$ cat src/rtl/rw_sched.sv
// ============================================================================
// Module   : rw_sched
// Brief    : Read/write command scheduler with write-drain watermarks and
//            bus-turnaround gaps. Optional macro STARVE_GUARD_EN bounds
//            same-direction bursts to MAX_BURST grants.
// Revision : 1.0
// ============================================================================
`default_nettype none

module rw_sched #(
   parameter int ADRS_W    = 32,
   parameter int CNT_W     = 5,
   parameter int WR_HI     = 12,
   parameter int WR_LO     = 4,
   parameter int T_RTW     = 4,
   parameter int T_WTR     = 6,
   parameter int MAX_BURST = 8
) (
   input  logic              clk,
   input  logic              rst,
   input  logic              rd_mt,
   input  logic              wr_mt,
   input  logic [ADRS_W-1:0] rd_adrs,
   input  logic [ADRS_W-1:0] wr_adrs,
   input  logic [CNT_W-1:0]  wr_cnt,
   input  logic              ready,
   output logic              rd_ld,
   output logic              wr_ld,
   output logic              valid,
   output logic              op,
   output logic [ADRS_W-1:0] adrs_out,
   output logic              drain,
   output logic              turn
);

   localparam int T_MAX = (T_RTW > T_WTR) ? T_RTW : T_WTR;
   localparam int TMR_W = $clog2(T_MAX + 1);
   localparam logic [TMR_W-1:0] C_RTW_LD = TMR_W'(T_RTW - 1);
   localparam logic [TMR_W-1:0] C_WTR_LD = TMR_W'(T_WTR - 1);
   localparam logic [CNT_W-1:0] C_WR_HI  = CNT_W'(WR_HI);
   localparam logic [CNT_W-1:0] C_WR_LO  = CNT_W'(WR_LO);

   typedef enum logic [1:0] {
      S_IDLE = 2'd0,
      S_RD   = 2'd1,
      S_WR   = 2'd2,
      S_TURN = 2'd3
   } state_t;

   state_t              state_q, state_d;
   logic                tgt_wr_q, tgt_wr_d;
   logic [TMR_W-1:0]    timer_q, timer_d;
   logic                last_op_q, last_op_d;
   logic                drain_q, drain_d;
   logic                valid_q, valid_d;
   logic                op_q, op_d;
   logic [ADRS_W-1:0]   adrs_q, adrs_d;

   logic want_wr, want_rd;
   logic gnt_rd, gnt_wr;
   logic to_rd, to_wr;
   logic starve_rd_hit, starve_wr_hit, forced;

   assign want_wr = drain_q | (rd_mt & ~wr_mt);
   assign want_rd = ~rd_mt & ~drain_q;

   always_comb begin
      drain_d = drain_q;
      if (wr_mt || (wr_cnt <= C_WR_LO)) begin
         drain_d = 1'b0;
      end else if (wr_cnt >= C_WR_HI) begin
         drain_d = 1'b1;
      end
   end

   always_comb begin
      state_d   = state_q;
      tgt_wr_d  = tgt_wr_q;
      timer_d   = timer_q;
      last_op_d = last_op_q;
      op_d      = op_q;
      adrs_d    = adrs_q;
      gnt_rd    = 1'b0;
      gnt_wr    = 1'b0;
      to_rd     = 1'b0;
      to_wr     = 1'b0;

      case (state_q)
         S_IDLE: begin
            if (want_rd) begin
               if (last_op_q) to_rd = 1'b1;
               else           state_d = S_RD;
            end else if (want_wr) begin
               if (!last_op_q) to_wr = 1'b1;
               else            state_d = S_WR;
            end
         end
         S_RD: begin
            // A forced entry owes one grant before watermark rules resume.
            if (want_wr && !forced) to_wr = 1'b1;
            else if (rd_mt)         state_d = S_IDLE;
            else if (starve_rd_hit) to_wr = 1'b1;
            else                    gnt_rd = ready;
         end
         S_WR: begin
            if (!want_wr && want_rd && !forced) to_rd = 1'b1;
            else if (wr_mt)                     state_d = S_IDLE;
            else if (starve_wr_hit)             to_rd = 1'b1;
            else                                gnt_wr = ready;
         end
         S_TURN: begin
            if (timer_q == '0) state_d = tgt_wr_q ? S_WR : S_RD;
            else               timer_d = timer_q - 1'b1;
         end
         default: state_d = S_IDLE;
      endcase

      if (to_wr) begin
         state_d  = S_TURN;
         tgt_wr_d = 1'b1;
         timer_d  = C_RTW_LD;
      end else if (to_rd) begin
         state_d  = S_TURN;
         tgt_wr_d = 1'b0;
         timer_d  = C_WTR_LD;
      end

      valid_d = gnt_rd | gnt_wr;
      if (gnt_rd) begin
         last_op_d = 1'b0;
         op_d      = 1'b0;
         adrs_d    = rd_adrs;
      end else if (gnt_wr) begin
         last_op_d = 1'b1;
         op_d      = 1'b1;
         adrs_d    = wr_adrs;
      end
   end

`ifdef STARVE_GUARD_EN
   localparam int BST_W = $clog2(MAX_BURST + 1);
   localparam logic [BST_W-1:0] C_MAX_BURST = BST_W'(MAX_BURST);

   logic [BST_W-1:0] burst_q, burst_d;
   logic             force_q, force_d;
   logic             force_set;

   assign starve_rd_hit = (burst_q == C_MAX_BURST) & ~wr_mt;
   assign starve_wr_hit = (burst_q == C_MAX_BURST) & ~rd_mt;
   assign forced        = force_q;
   // A turn out of RD/WR that the watermark rules did not ask for came from the guard.
   assign force_set = (state_d == S_TURN) &&
                      (((state_q == S_RD) && !want_wr) ||
                       ((state_q == S_WR) && !(!want_wr && want_rd)));

   always_comb begin
      burst_d = burst_q;
      force_d = force_q;
      if ((state_d == S_IDLE) || ((state_d == S_TURN) && (state_q != S_TURN))) begin
         burst_d = '0;
      end else if ((gnt_rd || gnt_wr) && (burst_q != C_MAX_BURST)) begin
         burst_d = burst_q + 1'b1;
      end
      if (force_set) begin
         force_d = 1'b1;
      end else if (gnt_rd || gnt_wr || (state_d == S_IDLE)) begin
         force_d = 1'b0;
      end
   end

   always_ff @(posedge clk or negedge rst) begin
      if (!rst) begin
         burst_q <= '0;
         force_q <= 1'b0;
      end else begin
         burst_q <= burst_d;
         force_q <= force_d;
      end
   end
`else
   assign starve_rd_hit = 1'b0;
   assign starve_wr_hit = 1'b0;
   assign forced        = 1'b0;
`endif

   always_ff @(posedge clk or negedge rst) begin
      if (!rst) begin
         state_q   <= S_IDLE;
         tgt_wr_q  <= 1'b0;
         timer_q   <= '0;
         last_op_q <= 1'b0;
         drain_q   <= 1'b0;
         valid_q   <= 1'b0;
         op_q      <= 1'b0;
         adrs_q    <= '0;
      end else begin
         state_q   <= state_d;
         tgt_wr_q  <= tgt_wr_d;
         timer_q   <= timer_d;
         last_op_q <= last_op_d;
         drain_q   <= drain_d;
         valid_q   <= valid_d;
         op_q      <= op_d;
         adrs_q    <= adrs_d;
      end
   end

   assign rd_ld    = gnt_rd;
   assign wr_ld    = gnt_wr;
   assign turn     = (state_q == S_TURN);
   assign valid    = valid_q;
   assign op       = op_q;
   assign adrs_out = adrs_q;
   assign drain    = drain_q;

endmodule

`default_nettype wire

$ cat config.mk
export PLATFORM = asap7
export DESIGN_NAME = rw_sched
export DESIGN_NICKNAME = d
export VERILOG_FILES = /design/src/rtl/rw_sched.sv
export SDC_FILE = /design/constraint.sdc
export NUM_CORES = 1
export LEC_CHECK = 0
export BUFFER_PORTS_ARGS = -buffer_cell BUFx2_ASAP7_75t_R
export CAP_MARGIN = 20
export CORE_MARGIN = 1.5
export CORE_UTILIZATION = 35
export CORNER = BC
export CTS_CLUSTER_DIAMETER = 15
export CTS_CLUSTER_SIZE = 16
export DETAILED_ROUTE_END_ITERATION = 10
export HOLD_SLACK_MARGIN = 15.0
export PLACE_DENSITY = 0.68
export RECOVER_POWER = 100
export SLEW_MARGIN = 10
export SYNTH_ARGS = -nofsm -noshare
export SYNTH_HDL_FRONTEND = slang
export SYNTH_SLANG_ARGS = --single-unit
$ cat constraint.sdc
# times in ps, capacitances in fF
create_clock -name clk -period 230 [get_ports clk]
set_clock_uncertainty 5 [all_clocks]
set_input_delay 46 -clock clk [delete_from_list [all_inputs] [get_ports clk]]
set_output_delay 46 -clock clk [all_outputs]
set_load 1 [all_outputs]
# --- Yosys cells after proc, flatten, opt, wreduce, memory -nomap -nowiden ---
# Index checks and enable logic that the tools add are counted.
op_classes:
  bitwise_logic: 7
  n_eq_ne: 12
  addsub: 1
  muxes: 40
  reduce_logical: 11
  n_lt_le_gt_ge: 2
ops:
  columns: ["cell", "n"]
  rows:
  - ["two-way mux 32 bit", 2]
  - ["two-way mux 2 bit", 12]
  - ["two-way mux 1 bit", 19]
  - ["inequality test 4 bit (second input constant)", 4]
  - ["inequality test 5 bit (second input constant)", 3]
  - ["two-way mux 3 bit", 4]
  - ["one-hot mux 2 bit (4 select lines)", 1]
  - ["AND reduction 8 bit", 1]
  - ["nonzero test 2 bit", 3]
  - [">= comparator 5 x 4 -> 1 bit (second input constant)", 1]
  - ["less-or-equal comparator 5 x 3 -> 1 bit (second input constant)", 1]
  - ["== test 2 bit (second input constant)", 2]
  - ["inequality test 4 x 1 -> 1 bit (second input constant)", 1]
  - ["one-hot mux 1 bit (2 select lines)", 2]
  - ["logical NOT 3 bit", 1]
  - ["inequality test 3 bit (second input constant)", 1]
  - ["NOT 1 bit", 3]
  - ["nonzero test 3 bit", 1]
  - ["subtractor 3 x 1 -> 3 bit (second input constant)", 1]
  - ["AND 1 bit", 2]
  - ["== test 2 x 1 -> 1 bit (second input constant)", 1]
  - ["logical NOT 2 bit", 1]
  - ["OR 1 bit", 2]
  - ["AND reduction 2 bit", 1]
  - ["3 further kinds", 3]
word_totals:
  wordCells: 80
  input_bits: 74
  regBits: 41
  output_inout_bits: 38

# --- Longest topological paths before layout ---
depth:
  depth_word: 9
  ltp_mapped: 9
  depth_no_buf: 7

# --- Worst setup path before layout ---
# OpenSTA, ideal clock, no wires.
synth_path:
  path_type: "register -> register"
  start: "register state_q[1]"
  end: "register adrs_q[14], in the netlist adrs_out[14]"
  path_stages_with_launch: 10
  path_buffers: 2
  setup_ps: 15.2
  slack_ps: 20.4
  t_arrival_ps: 189.4
  synth_period_minus_slack_ps: 209.6
  path_cell_list: "DFFASRHQNx1 BUFx6f NOR2x1 OA211x2 NAND2x2 AND2x4 INVx4 BUFx6f OA211x2 AOI21x1"
synth_via:
  elab_chain_len: 3
  elab_cells_between_ends: 6
  cone_classes: "2 x eq/ne; 3 x mux; 1 x reduce/logical"
synth_lines:
  columns: ["element", "line", "source"]
  rows:
  - ["start: declaration", "50", "state_t state_q, state_d;"]
  - ["start signal: assignment", "197", "state_q <= state_d;"]
  - ["== test 2 x 1 -> 1 bit or == test 2 bit (tied branches)", "88", "case (state_q)"]
  - ["two-way mux 1 bit", "88", null]
  - ["two-way mux 32 bit or nonzero test 2 bit (tied branches)", null, null]
  - ["end signal: assignment", "204", "adrs_q <= adrs_d;"]
  - ["end: declaration", "57", "logic [ADRS_W-1:0] adrs_q, adrs_d;"]
# Parallel ways exist; a longest one is shown, timed or not.
# A chain may end at the register's enable or synchronous reset.

# --- Final worst setup path ---
layout_path:
  start: "register state_q[1]"
  end: "output port wr_ld"
layout_via:
  elab_chain_len: 2
layout_lines:
  columns: ["element", "line", "source"]
  rows:
  - ["== test 2 bit", "88", null]
  - ["two-way mux 1 bit", "88", null]
  - ["end: declaration", "28", "output logic wr_ld,"]
# No other way between the ends.

==> metrics.md <==
| Metric | Value |
|---|---|
| Status | `completed` |
| Delay of the slowest cell on the worst path | `47 ps` |
| Final Power | `1.305 mW` |
| Drt pass-1 iters | `3` |
| Fin. Hold Viols | `0` |
| Clock sinks | `41` |
| Switch Pwr | `0.4416 mW` |
| Io pins | `between 100 and 150` |
| Routed Antenna Nets | `0` |
| Register area share after synthesis | `0.4744` |
| Vias/cell | `around 5.8` |
| P&R area growth vs syn | `39.70%` |
| Vias in the first global route | `2,732` |
| Critical-path cell list | `BUFx3 -> NOR2x1 -> OA211x2 -> NAND2x2 -> INVx2 -> BUFx3` |
| Share of layout cells above drive strength 1 | `0.5075` |
| Cell-internal power | `0.8638 mW` |
| Synth cell types | `27` |
| Fin Setup TNS | `0 ps` |
| Synth area leader | `DFFASRHQNx1` |
| RSZ-0062 raised after global routing | `yes` |
| Post-Layout Cell Count | `472` |
| Hold slack | `21.52 ps` |
| # fillers | `537` |
| Worst EP required | `179 ps` |
| Leakage power | `23.34 nW` |
| Hold Path Class | `primary input to asynchronous set/reset pin` |
| Starting Density | `0.3607` |
| Worst slew pin tran | `roughly 130 ps` |
| Worst-skew pair later-pin latency | `40 ps` |
| Root Buffer | `BUFx2` |
| Setup violations, final | `0` |
| Most frequent cells in the layout | `125 x BUFx2, 59 x INVx1, 41 x DFFASRHQNx1, 41 x TIEHIx1, 21 x OA21x2` |
| Largest net degree at the start of global routing | `between 40 and 50` |
| Vias | `2,729` |
| Post-layout min period | `225.6 ps` |
| Core Footprint | `just over 90 µm²` |
| H-tree depth | `2` |
| Violation count after the first detailed-routing iteration | `44` |
| Total grt overflow | `0` |
| Full die area | `roughly 160 µm²` |
| Synth area leaders | `DFFASRHQNx1 47%, INVx1 8.0%, OA211x2 7.1%, OA22x2 6.7%, OA21x2 6.5%` |
| Clock tree buffer depth | `2` |
| NumNets Final | `475` |
| Clock-pin transition on the worst setup and hold timing paths | `29 ps` |
| Max_cap viols | `0` |
| Placed wire-length estimate | `647.3 µm` |
| Fmax | `roughly 4400 MHz` |
| Port Buffers | `about 110` |
| Worst setup EP type | `primary output` |
| Synthesized instance count | `237` |
| CTS tree | `built` |
| Worst Path Max Fanout | `3` |
| Switching part of the total | `0.3383` |
| Mapped cell area | `32.76 µm²` |
| Power Density | `28,520 nW/µm²` |
| Clock buffer count from CTS | `5` |
| First-pass GRT wire length | `1324 µm` |
| ANT cells | `0` |
| Logic gate share of total power | `0.479` |
| Final core utilization | `0.5039` |
| Seq pwr share | `0.411` |
| WL/cell | `1.754 µm` |
| Overall routing resource usage | `0.06260` |
| Yosys warning total | `1` |
| DRC | `0` |
| Routed WL | `between 800 and 900 µm` |
| Rows | `35` |
| Top cell type's share of synthesized area | `0.4744` |
| Most common cell on crit path | `BUFx3` |
| Slowest CP cell | `DFFASRHQNx1` |
| Die width | `12.67 µm` |
| Most common cell after layout, fill and taps aside | `BUFx2` |
| Routability congestion estimate from global placement | `0.5647` |
| Part of the cycle the worst path needs | `0.9810` |
| VDD IR max | `5.901 mV` |
| Clk pwr share | `0.110` |
| CP Class | `flop to primary output` |
| Relative slew slack | `0.5829` |
| Arrival @ worst endpoint | `175 ps` |
| Critical Path Source Type | `flop` |
| Die height | `12.67 µm` |
| Post-Place Cells | `451` |
| Max Slew Vio Count | `0` |
| Synth Area per Inst | `roughly 0.14 µm²` |
| Flops & latches, synth | `41` |
-- worst max-delay path: cells and delay by family (launching register included) --
family	cells	cell delay, ps
DFF	1	47
and+or+nand+nor	2	20
AOI/OAI and AO/OA	1	31
buffers and inverters	3	36
-- cell families (layout without fill, tap and decap cells) --
group / count (synthesis) / count (layout) / synth area share
compound gates: 84 / 84 / 0.3000
xor+xnor: 1 / 1 / 0.004895
buf+inv: 75 / 200 / 0.1206
flops: 41 / 41 / 0.4744
other cells: 1 / 41 / 0.001335
simple gates: 35 / 35 / 0.09880
-- final timing paths --
check                            start            to  slack (ps)  cells past startpoint
min reg2reg                adrs_out[8]   adrs_out[8]          34                      1
min in group clk            rd_adrs[4]   adrs_out[4]          23                      3
min                                rst  adrs_out[22]          22                      1
max reg2reg                 state_q[1]  adrs_out[28]          12                      6
max                         state_q[1]         wr_ld           4                      6
max in group asynchronous          rst   adrs_out[9]         171                      1
-- registers in the layout (all words and copies together) (netlist names) --
| name | flops |
|---|---|
| valid | 1 |
| tgt_wr_q | 1 |
| op | 1 |
| drain | 1 |
| timer_q | 3 |
| state_q | 2 |
| adrs_out | 32 |
-- area by class of cell --
class                           count  area [µm²]  area share
Tap cell                           70       2.041     0.04460
Tie cell                           41       1.793     0.03918
Clock buffer                        7      0.6124     0.01338
Timing Repair Buffer              130       9.696      0.2119
Clock inverter                      1     0.07290    0.001593
Sequential cell                    41       15.54      0.3396
Multi-Input combinational cell    120       13.22      0.2889
Inverter                           62       2.785     0.06085
-- per-stage QoR --
step / area [µm²] / setup slack (ps)
floorplan: 34.51 / 20.35
global placement: 44.05 / 19.88
detailed placement: 44.05 / 18.55
CTS: 45.42 / 0.9771
global route: 45.77 / -1.816
finish: 45.77 / 4.375
-- cells in the mapped netlist --
cell / count
INVx2: 1
OA21x2: 21
AO22x1: 1
INVx4: 1
AOI211x1: 1
OR2x2: 1
XNOR2x2: 1
AO221x1: 1
AND2x4: 1
AND2x2: 3
AND3x1: 3
BUFx3: 1
AO21x1: 7
NAND2x2: 1
INVx1: 60
OA211x2: 20
BUFx2: 9
NOR2x1: 5
OA22x2: 15
OAI21x1: 1
TIEHIx1: 1
AOI21x1: 17
DFFASRHQNx1: 41
OR5x1: 2
NAND2x1: 18
BUFx6f: 3
OR3x1: 1
-- per-layer routing --
layer / global-route usage / part of all wire / routed length (µm) / vias to the layer above
M5: 0.03543 / 0.093 / 77 / 0
M1: - / - / - / 1054
M3: 0.1280 / 0.47 / 392 / 156
M7: 0 / 0 / 0 / -
M2: 0.1204 / 0.35 / 291 / 1436
M6: 0 / 0 / 0 / 0
M4: 0.02297 / 0.081 / 67 / 83
-- power groups by stage --
stage / Combinational (mW) / Clock (mW) / Sequential, mW
final: 0.625 / 0.144 / 0.536
after global routing: 0.662 / 0.154 / 0.545
after CTS: 0.633 / 0.148 / 0.538
after detailed placement: 0.598 / 0 / 0.555
after global placement: 0.595 / 0 / 0.552
after floorplan: 0.418 / 0 / 0.536
-- what timing repair did --
item | in CTS | in global routing
gates cloned | 1 | 0
endpoints found under the hold margin | 0 | 1
pin swaps | 1 | 4
hold buffers | 0 | 1
setup buffers | 7 | 4
setup endpoints to repair | 2 | 2
gates resized for setup | 0 | 2
No activity file was read; power rests on OpenSTA's default activity.
